**src/rtl/cg_enable_ctrl.sv**
```systemverilog
// Clock-gate enable controller: drops gate_en after IDLE_THRESH idle cycles and
// restores it on demand, raising ready and pulsing wake_ack after WAKE_DLY cycles.
module cg_enable_ctrl #(
  parameter int IDLE_THRESH = 8,
  parameter int WAKE_DLY    = 2,
  parameter int CNT_W       = 16
) (
  input  logic             clk_in,
  input  logic             rst_n,
  input  logic             busy,
  input  logic             wake_req,
  input  logic             force_on,
  input  logic             clr_cnt,
  output logic             gate_en,
  output logic             ready,
  output logic             wake_ack,
  output logic [CNT_W-1:0] gated_cycles,
  output logic [1:0]       state_dbg
);

  localparam int IW = $clog2(IDLE_THRESH + 1);
  localparam int WW = $clog2(WAKE_DLY + 1);
  localparam logic [IW-1:0] IDLE_LAST = IW'(IDLE_THRESH - 1);
  localparam logic [WW-1:0] WAKE_LAST = WW'(WAKE_DLY - 1);

  typedef enum logic [1:0] {
    RUN  = 2'd0,
    OFF  = 2'd1,
    WAKE = 2'd2
  } state_t;

  state_t           state, state_nxt;
  logic [IW-1:0]    idle_cnt, idle_cnt_nxt;
  logic [WW-1:0]    wake_cnt, wake_cnt_nxt;
  logic             wake_ack_nxt;
  logic [CNT_W-1:0] gated_cycles_nxt;
  logic             idle;

  assign idle      = !busy && !wake_req && !force_on;
  assign state_dbg = state;

  // Wake handshake: gate_en rises one edge after the wake condition; ready
  // rises and wake_ack pulses together WAKE_DLY edges later. Inputs are
  // ignored while waking, so a wake always completes.
  always_comb begin
    state_nxt        = state;
    idle_cnt_nxt     = idle_cnt;
    wake_cnt_nxt     = wake_cnt;
    wake_ack_nxt     = 1'b0;
    gated_cycles_nxt = gated_cycles;
    case (state)
      RUN: begin
        if (idle) begin
          if (idle_cnt == IDLE_LAST) begin
            state_nxt    = OFF;
            idle_cnt_nxt = '0;
          end else begin
            idle_cnt_nxt = idle_cnt + 1'b1;
          end
        end else begin
          idle_cnt_nxt = '0;
        end
      end
      OFF: begin
        if (!idle) begin
          state_nxt    = WAKE;
          wake_cnt_nxt = '0;
        end
      end
      WAKE: begin
        if (wake_cnt == WAKE_LAST) begin
          state_nxt    = RUN;
          idle_cnt_nxt = '0;
          wake_ack_nxt = 1'b1;
        end else begin
          wake_cnt_nxt = wake_cnt + 1'b1;
        end
      end
      default: state_nxt = RUN;
    endcase
    if (clr_cnt) begin
      gated_cycles_nxt = '0;
    end else if (state == OFF && gated_cycles != '1) begin
      gated_cycles_nxt = gated_cycles + 1'b1;
    end
  end

  // gate_en/ready are flops fed from the next state so the gating cell only
  // ever sees a clean edge-aligned transition.
  always_ff @(posedge clk_in or negedge rst_n) begin
    if (!rst_n) begin
      state        <= RUN;
      idle_cnt     <= '0;
      wake_cnt     <= '0;
      gate_en      <= 1'b1;
      ready        <= 1'b1;
      wake_ack     <= 1'b0;
      gated_cycles <= '0;
    end else begin
      state        <= state_nxt;
      idle_cnt     <= idle_cnt_nxt;
      wake_cnt     <= wake_cnt_nxt;
      gate_en      <= (state_nxt != OFF);
      ready        <= (state_nxt == RUN);
      wake_ack     <= wake_ack_nxt;
      gated_cycles <= gated_cycles_nxt;
    end
  end

endmodule

```
**config.mk**
```make
export PLATFORM = ihp-sg13g2
export DESIGN_NAME = cg_enable_ctrl
export DESIGN_NICKNAME = d
export VERILOG_FILES = /design/src/rtl/cg_enable_ctrl.sv
export SDC_FILE = /design/constraint.sdc
export NUM_CORES = 1
export LEC_CHECK = 0
export ABC_AREA = 1
export BUFFER_PORTS_ARGS = -buffer_cell sg13g2_buf_2
export CAP_MARGIN = 20
export CORE_ASPECT_RATIO = 1.4
export CORE_UTILIZATION = 25
export CTS_CLUSTER_SIZE = 6
export DETAILED_ROUTE_END_ITERATION = 7
export HOLD_SLACK_MARGIN = 0.03
export REMOVE_ABC_BUFFERS = 1
export SLEW_MARGIN = 40
export SYNTH_ARGS = -nofsm -noshare
export SYNTH_HDL_FRONTEND = slang
export SYNTH_SLANG_ARGS = --single-unit
```
**constraint.sdc**
```tcl
create_clock -name clk_in -period 2.5 [get_ports clk_in]
set_input_delay 0.5 -clock clk_in [delete_from_list [all_inputs] [get_ports clk_in]]
set_output_delay 0.5 -clock clk_in [all_outputs]
set_load 0.005 [all_outputs]
```
==> results of run 1 <==
-- report_power, final --
| part | switching [uW] | total, uW | internal, uW |
|---|---|---|---|
| registers | 3.61 | 593 | 589 |
| clock network | 92.1 | 168 | 75.3 |
| logic | 18.8 | 29.0 | 10.2 |
-- final cells by class --
type | count | area (um2) | share of cell area
Inverter | 27 | 147 | 0.0513
Clock inverter | 1 | 5.44 | 0.00190
Multi-Input combinational cell | 120 | 1010 | 0.352
Timing Repair Buffer | 36 | 308 | 0.108
Sequential cell | 27 | 1320 | 0.462
Clock buffer | 5 | 72.6 | 0.0253
-- registers in the layout, indices dropped and copies added, names as in the netlist --
register and flops:
gated_cycles 16, idle_cnt 4, state_dbg 2, wake_cnt 2
gate_en 1, ready 1, wake_ack 1
-- final timing paths --
check	endpoint	slack, ns	start	cells after the start
min in group asynchronous	idle_cnt[1]	0.54	rst_n	1
worst max register to register	gated_cycles[1]	0.51	gated_cycles[1]	12
worst min-delay path	wake_cnt[1]	0.28	wake_cnt[1]	2
worst max-delay path	gated_cycles[1]	0.51	gated_cycles[1]	12
worst min register to register	wake_cnt[1]	0.28	wake_cnt[1]	2
max in group asynchronous	idle_cnt[2]	1.65	rst_n	2
-- metrics by stage --
stage | cells | power, uW
after global routing | 216 | 815
after CTS | 216 | 795
after global placement | 210 | 629
after floorplan | 174 | 614
final | 216 | 789
after detailed placement | 210 | 630
-- kinds of logic after synthesis --
group,share of synthesized area
AO/OA/AOI/OAI,0.0331
flip-flops,0.524
AND/OR/NAND/NOR,0.367
buffers and inverters,0.0762
-- routing by layer --
metal,GRT usage,up-vias
Metal5,0,-
Metal4,0,0
Metal3,0.0561,15
Metal2,0.0798,494
Metal1,-,665
-- worst max-delay path: stages (launching register included) --
cell      delay, ns
dfrbpq_1       0.23
nand2_2        0.09
nor3_2         0.12
nand4_1        0.21
nor3_2         0.16
nand4_1        0.25
nor3_2         0.16
nand3_1        0.15
nand2_2        0.10
nand2_2        0.12
buf_1          0.18
nand2_1        0.06
nand2_1        0.05
-- cell usage in the layout, fill, tap and decap left out, types with 3 or more instances in the layout --
| master | count |
|---|---|
| buf_1 | 10 |
| a21oi_1 | 6 |
| buf_4 | 5 |
| buf_2 | 26 |
| nand4_1 | 3 |
| nor2_1 | 24 |
| inv_1 | 28 |
| nand3_1 | 16 |
| nor3_1 | 16 |
| nor2b_1 | 4 |
| dfrbpq_1 | 27 |
| nand2_2 | 3 |
| nor3_2 | 3 |
| nand2_1 | 40 |
==> impl_results.md, run 1 <==
* Status: completed
* WP data arrival at 2.07 ns
* Synth area leaders: dfrbpq_1 (52%), nand2_1 (12%), nor2_1 (6.9%)
* Die Y at 154 um
* Final ANT Viol Nets at 0
* CTS buffer count at 5
* Area growth syn-to-layout at 13.5%
* Metal2 wire length at around 2400 um
* Slew Limit Fails at 0
* H-tree levels at 2
* IO Pins at 27
* Tap Cells at 0
* Synth Area per Inst at 14.1 um2
* Initial antenna violation count at 0
* Cts hold-fix bufs at 0
* Synth area leader: dfrbpq_1
* Critical path launch point type: flop
* Setup bufs post-CTS at 0
* Skew final at roughly 0.0057 ns
* GP Congestion at 0.481
* PwrDens at ~280 nW/um2
* Fin area at between 2000 and 3000 um2
* Hold WS at 0.276 ns
* Distinct cells, synth at 18
* TNS Setup at 0 ns
* Tmin final at between 1.5 and 2 ns
* CTS Root Cell: buf_4
* Post-DP Area at 2790 um2
* Synth Flop Type: dfrbpq_1
* Setup WS pre-CTS at 0.554 ns
* Worst-path maximum fanout at 8
* Die W at around 120 um
* Fillcell total at 682
* Peak supply drop at 2.29 mV
* P_leak at 0.447 uW
* Tot GR Track Use at 0.0334
* Commonest cells post-synth: nand2_1 (40), dfrbpq_1 (27), inv_1 (27), nor2_1 (24)
* Max-Slew Margin vs Limit at 0.904
* Nets at between 200 and 250
* Worst-path clk slew at 0.05 ns
* RSZ-0062 raised after global routing: false
* CTS Buffer Depth at 2
* Routed wire length per instance at between 20 and 25 um
* Metal3 Wirelength at slightly below 2000 um
* Synth top area share at 0.524
* Core box area at about 10000 um2
* IO Port Bufs at 26
* Metal4 wire len at a little under 40 um
* Latest clock arrival within the worst-skew pair at ~0.2 ns
* Die area at 18,500 um2
* Ys Warns at 1
* Total Wirelength at 4390 um
* Core Util, Final at 0.289
* Post-DP HPWL at around 3400 um
* Clock sink count at 27
* Initial Utilization at 0.255
* Count leader, synth: nand2_1
* Final period util at 0.796
* Critical path endpoint category: flop
* Total gr overflow at 0
* Synthesis-stage register bit count at 27
* Synth Instances at 179
* Placement row count at 31
* Global-route wire length before repair at 6860 um
* Max-fanout violation count at 0
* Total iterations of the first detailed-routing run at 4
* Share of cells above drive strength 1 at 0.171
* Post-CTS resize count at 0
* Slew @ Worst Pin at 0.241 ns
* Vias per inst at 5.44
* DRT iter0 DRCs at 47
* Peak Freq at 0.503 GHz
* Critical Setup Path Class: flop to flop
* Max cap viols at 0
* WP data required at 2.58 ns
* Ant diodes at 0
* Final setup margin at 0.511 ns
* Hold Crit Class: flop to flop
* # DRC at 0
* Sequential cell area fraction in the yosys report at 0.524
* Via count at about 1,200
* Top Metal Used: Metal4
* Setup violators final at 0
* CTS tree: built
* Mapped Area at 2520 um2
* Final Hold Fails at 0
* Vias in the first global route at 1,187
* Largest net degree at the start of global routing at 9
(Power assumes the default switching activity.)
==> run 2, diff against run 1 <==
==> constraint.sdc (replaced) <==
create_clock -name clk_in -period 1.63 [get_ports clk_in]
set_input_delay 0.326 -clock clk_in [delete_from_list [all_inputs] [get_ports clk_in]]
set_output_delay 0.326 -clock clk_in [all_outputs]
set_load 0.005 [all_outputs]
==> run 2 against run 1 <==
Effect of this change:
- cell count increased by 6.5%
- sequential share of layout area shrank 2.2 points
- via count rose by 6.5%
- wire length rose by 10%
- flip-flop and latch count did not move
- hold slack worse by 0.00097 ns
- sequential power up 53%
- critical endpoint is now gated_cycles[2]
==> impl_results.md, run 2 (same netlist as run 1, synthesis figures left out) <==
* Status: completed
* PwrDens at 403 nW/um2
* Largest registers: gated_cycles: 16 flops, idle_cnt: 4 flops
* Register-to-register setup slack at 0.01 ns
* Vias per inst at 5.43
* Die Y at between 150 and 200 um
* Final setup margin at roughly 0.012 ns
* H-tree levels at 2
* Final period util at 0.993
* WP data arrival at 1.70 ns
* GP Congestion at slightly below 0.5
* Worst-path maximum fanout at 5
* Tmin final at around 1.6 ns
* Core Util, Final at 0.305
* Delay-heaviest family, CP: simple AND/OR/NAND/NOR gates
* Total iterations of the first detailed-routing run at 4
* Initial antenna violation count at 0
* WP buf/inv at 1
* Max-Slew Margin vs Limit at 0.908
* Largest Register: gated_cycles
* Setup WS pre-CTS at 0.0748 ns
* Skew final at 0.00523 ns
* Initial Utilization at 0.255
* Die W at 120 um
* Critical path endpoint category: flop
* Vias in the first global route at 1,229
* RSZ-0062 raised after global routing: true
* Post-DP HPWL at 3690 um
* Highest-count cells in the layout ignoring fill and taps: nand2_1 (35), buf_2 (29), inv_1 (28)
* Cts hold-fix bufs at 0
* Critical Setup Path Class: flop to flop
* Critical path launch point type: flop
* Final Hold Fails at 0
* Slew @ Worst Pin at 0.231 ns
* Max reg flops at 16
* IO Pins at 27
* Clock sink count at 27
* Slew Limit Fails at 0
* Commonest non-fill, non-tap cell in the layout: nand2_1
* Ant diodes at 0
* Setup violators final at 0
* Global-route wire length before repair at 7520 um
* Worst-path clk slew at ~0.050 ns
* CTS Root Cell: buf_4
* TNS Setup at 0 ns
* Peak Freq at 0.618 GHz
* DRT iter0 DRCs at approximately 90
* Fillcell total at roughly 710
* Placement row count at 31
* P_leak at around 0.43 uW
* CP peak stage delay at approximately 0.20 ns
* Peak supply drop at 2.00 mV
* CTS tree: built
* Worst path cell trace: nand2_2 -> nor3_2 -> nand4_1 -> nor3_2 -> nand4_1 -> nor3_2 -> nand3_1 -> nand2_2 -> nand2_2 -> buf_2 -> nand2_1 -> nand2_1
* Multi-input combinational cell area at 1030 um2
* WP data required at around 1.7 ns
* Area growth syn-to-layout at 19.6%
* Reg area at 1330 um2
* Max-fanout violation count at 0
* IO Port Bufs at 26
* Nets at 237
* Hold Crit Class: flop to flop
* CP max-delay cell: dfrbpq_2
* Via count at 1,250
* Tap Cells at 0
* Hold WS at 0.275 ns
* Total gr overflow at 0
* Die area at 18,500 um2
* Max cap viols at 0
* Latest clock arrival within the worst-skew pair at 0.20 ns
* Share of cells above drive strength 1 at 0.217
* CTS Buffer Depth at 2
* CTS buffer count at 5
* # DRC at 0
* Largest net degree at the start of global routing at 9
* Routed wire length per instance at 21.0 um
* Core box area at 9900 um2
* Total Wirelength at between 4000 and 5000 um
* Tot GR Track Use at 0.0366
* Final ANT Viol Nets at 0
==> run 2: metal layers <==
| layer | vias up | GRT usage | routed length, um |
|---|---|---|---|
| Metal1 | 697 | - | - |
| Metal3 | 28 | 0.0589 | 1990 |
| Metal2 | 525 | 0.0909 | 2770 |
| Metal4 | 0 | 0 | 81 |
| Metal5 | - | 0 | 0 |
==> run 2: tightest hold or removal path, delay by kind of cell, from the launching register on <==
family	cells	cell delay [ns]
flops	1	0.17
buf+inv	1	0.04
compound gates	1	0.03
==> run 2: per-stage QoR <==
| stage | total power (uW) | instances | instance area (um2) |
|---|---|---|---|
| 2_1_floorplan | 941 | 174 | 2480 |
| 3_3_place_gp | 965 | 217 | 2840 |
| 3_5_place_dp | 967 | 217 | 2840 |
| 4_1_cts | 1220 | 223 | 2920 |
| 5_1_grt | 1260 | 230 | 3020 |
| 6_report | 1220 | 230 | 3020 |
==> run 2: layout make-up <==
cell class | count | share of cell area
multi-input combinational | 120 | 0.340
clock buffer | 5 | 0.0240
sequential | 27 | 0.440
inverter | 27 | 0.0487
clock inverter | 1 | 0.00180
timing repair buffer | 50 | 0.145
==> run 2: what timing repair did <==
action | 4_1_cts | 5_1_grt
setup buffers | 0 | 7
setup endpoints to repair | 0 | 15
gates resized for setup | 0 | 14
==> run 2: power breakdown <==
group,internal [uW],switching [uW],total [uW]
clock,116,143,259
sequential,903,5.21,909
combinational,18.7,29.5,48.2
total,1040,178,1220
==> run 2: worst paths after layout <==
| path | start | to | depth (start not counted) |
|---|---|---|---|
| hold / removal | wake_cnt[1] | wake_cnt[1] | 2 |
| setup / recovery | gated_cycles[1] | gated_cycles[2] | 12 |
| max in group asynchronous | rst_n | gated_cycles[8] | 2 |
| hold reg to reg | wake_cnt[1] | wake_cnt[1] | 2 |
| min in group asynchronous | rst_n | idle_cnt[0] | 1 |
| setup reg to reg | gated_cycles[1] | gated_cycles[2] | 12 |
==> run 3, diff against run 2 <==
--- a/config.mk
+++ b/config.mk
@@ -12,7 +12,6 @@
 export CORE_UTILIZATION = 25
 export CTS_CLUSTER_SIZE = 6
 export DETAILED_ROUTE_END_ITERATION = 7
-export HOLD_SLACK_MARGIN = 0.03
 export REMOVE_ABC_BUFFERS = 1
 export SLEW_MARGIN = 40
 export SYNTH_ARGS = -nofsm -noshare
==> constraint.sdc (replaced) <==
create_clock -name clk_in -period 1.65 [get_ports clk_in]
set_input_delay 0.33 -clock clk_in [delete_from_list [all_inputs] [get_ports clk_in]]
set_output_delay 0.33 -clock clk_in [all_outputs]
set_load 0.005 [all_outputs]
==> run 3 against run 2 <==
Effect of this change:
- worst setup slack improved by 0.056 ns
- non-clock buffer count down 3
- maximum frequency grew 2.3%
- largest power group unchanged
==> impl_results.md, run 3 (same netlist as run 1, synthesis figures left out) <==
* Critical path endpoint category: flop
* Max-fanout violation count at 0
* Commonest non-fill, non-tap cell in the layout: nand2_1
* Hold Crit Class: flop to flop
* Final period util at 0.959
* Nets at 234
* CTS buffer count at 5
* CTS tree: built
* Post-DP HPWL at 3610 um
* Global-route wire length before repair at about 7600 um
* Total Wirelength at 4630 um
* CTS Root Cell: buf_4
* Via count at 1,207
* Largest net degree at the start of global routing at 9
* WP data required at 1.74 ns
* Clock sink count at 27
* Metal4 wire len at 10 um
* Die Y at around 150 um
* Worst-path maximum fanout at 4
* Peak supply drop at 3.60 mV
* GP Congestion at 0.481
* CTS Buffer Depth at 2
* RSZ-0062 raised after global routing: true
* Initial antenna violation count at 0
* Total chip power at approximately 1200 uW
* IO Port Bufs at 26
* Max cap viols at 0
* P_leak at 0.440 uW
* Hold WS at about 0.27 ns
* Skew final at 0.00347 ns
* Die area at 18,500 um2
* Worst-path clk slew at approximately 0.050 ns
* Highest-count cells in the layout ignoring fill and taps: nand2_1 (40), buf_2 (31), inv_1 (28)
* Tot GR Track Use at 0.0365
* Core box area at 9900 um2
* Area growth syn-to-layout at 17.3%
* Tap Cells at 0
* Status: completed
* IO Pins at 27
* Peak Freq at around 0.63 GHz
* Register-to-register setup slack at around 0.068 ns
* Final setup margin at a little under 0.07 ns
* Metal2 wire length at ~2500 um
* # DRC at 0
* Largest Register: gated_cycles
* Reg area at 1330 um2
* Final Hold Fails at 0
* Cts hold-fix bufs at 0
* H-tree levels at 2
* Slew @ Worst Pin at 0.233 ns
* Total gr overflow at 0
* Placement row count at 31
* Routed wire length per instance at 20.4 um
* Final ANT Viol Nets at 0
* Metal3 Wirelength at 2090 um
* Largest registers: gated_cycles: 16 flops, idle_cnt: 4 flops
* Max reg flops at 16
* Share of cells above drive strength 1 at 0.198
* DRT iter0 DRCs at 44
* Initial Utilization at 0.255
* Setup WS pre-CTS at just under 0.01 ns
* TNS Setup at 0 ns
* Die W at approximately 120 um
* Latest clock arrival within the worst-skew pair at ~0.20 ns
* Tmin final at 1.58 ns
* Critical Setup Path Class: flop to flop
* PwrDens at 405 nW/um2
* Vias per inst at 5.32
* Fillcell total at 692
* Total iterations of the first detailed-routing run at 4
* Max-Slew Margin vs Limit at 0.907
* Slew Limit Fails at 0
* Critical path launch point type: flop
* Setup violators final at 0
* Multi-input combinational cell area at 1010 um2
* Vias in the first global route at 1,290
* Ant diodes at 0
* WP data arrival at 1.67 ns
-- run 3: cell types whose count changed in the layout (fill, tap and decap cells not counted) --
cell and change:
nand2_1 +5, buf_4 -1, nand2_2 -5, buf_8 -1
buf_2 +2, buf_1 -3
-- run 3: layout make-up --
cell class                 instances  share of cell area
sequential                        27               0.449
multi-input combinational        120               0.341
timing repair buffer              47               0.134
inverter                          27              0.0497
clock buffer                       5              0.0245
clock inverter                     1             0.00184
-- run 3: path summary, 6_finish.rpt --
check / startpoint / endpoint / cells after the start
max: gated_cycles[1] / gated_cycles[2] / 12
min in group asynchronous: rst_n / idle_cnt[2] / 1
min: wake_cnt[1] / wake_cnt[1] / 2
min reg2reg: wake_cnt[1] / wake_cnt[1] / 2
max in group asynchronous: rst_n / gated_cycles[0] / 2
max reg2reg: gated_cycles[1] / gated_cycles[2] / 12
-- run 3: report_power, final --
part | internal, uW | switching [uW] | total, uW
logic | 17.3 | 28.5 | 45.8
registers | 893 | 5.05 | 898
clock network | 114 | 141 | 255
-- run 3: per-stage QoR --
stage	instances	cell area [um2]	utilization
floorplan	174	2480	-
global placement	217	2840	0.287
detailed placement	217	2840	0.287
CTS	223	2920	0.295
global route	227	2960	0.299
finish	227	2960	0.299
-- run 3: critical path: stages, from the launching register on --
cell      delay, ns
dfrbpq_2       0.21
nand2_2        0.07
nor3_2         0.09
nand4_1        0.17
nor3_2         0.13
nand4_1        0.18
nor3_2         0.13
nand3_1        0.14
nand2_2        0.08
nand2_2        0.07
buf_2          0.11
nand2_1        0.04
nand2_1        0.04
-- run 3: repair_timing --
| item | 4_1_cts | 5_1_grt |
|---|---|---|
| endpoints found under the setup margin | 0 | 15 |
| resized for setup | 0 | 7 |
| setup buffers | 0 | 4 |
-- run 3: routing by layer --
metal,vias to the layer above,part of all wire,global-route usage
Metal1,684,-,-
Metal3,8,0.45,0.0610
Metal2,515,0.55,0.0873
Metal4,0,0.0022,0
Metal5,-,0,0
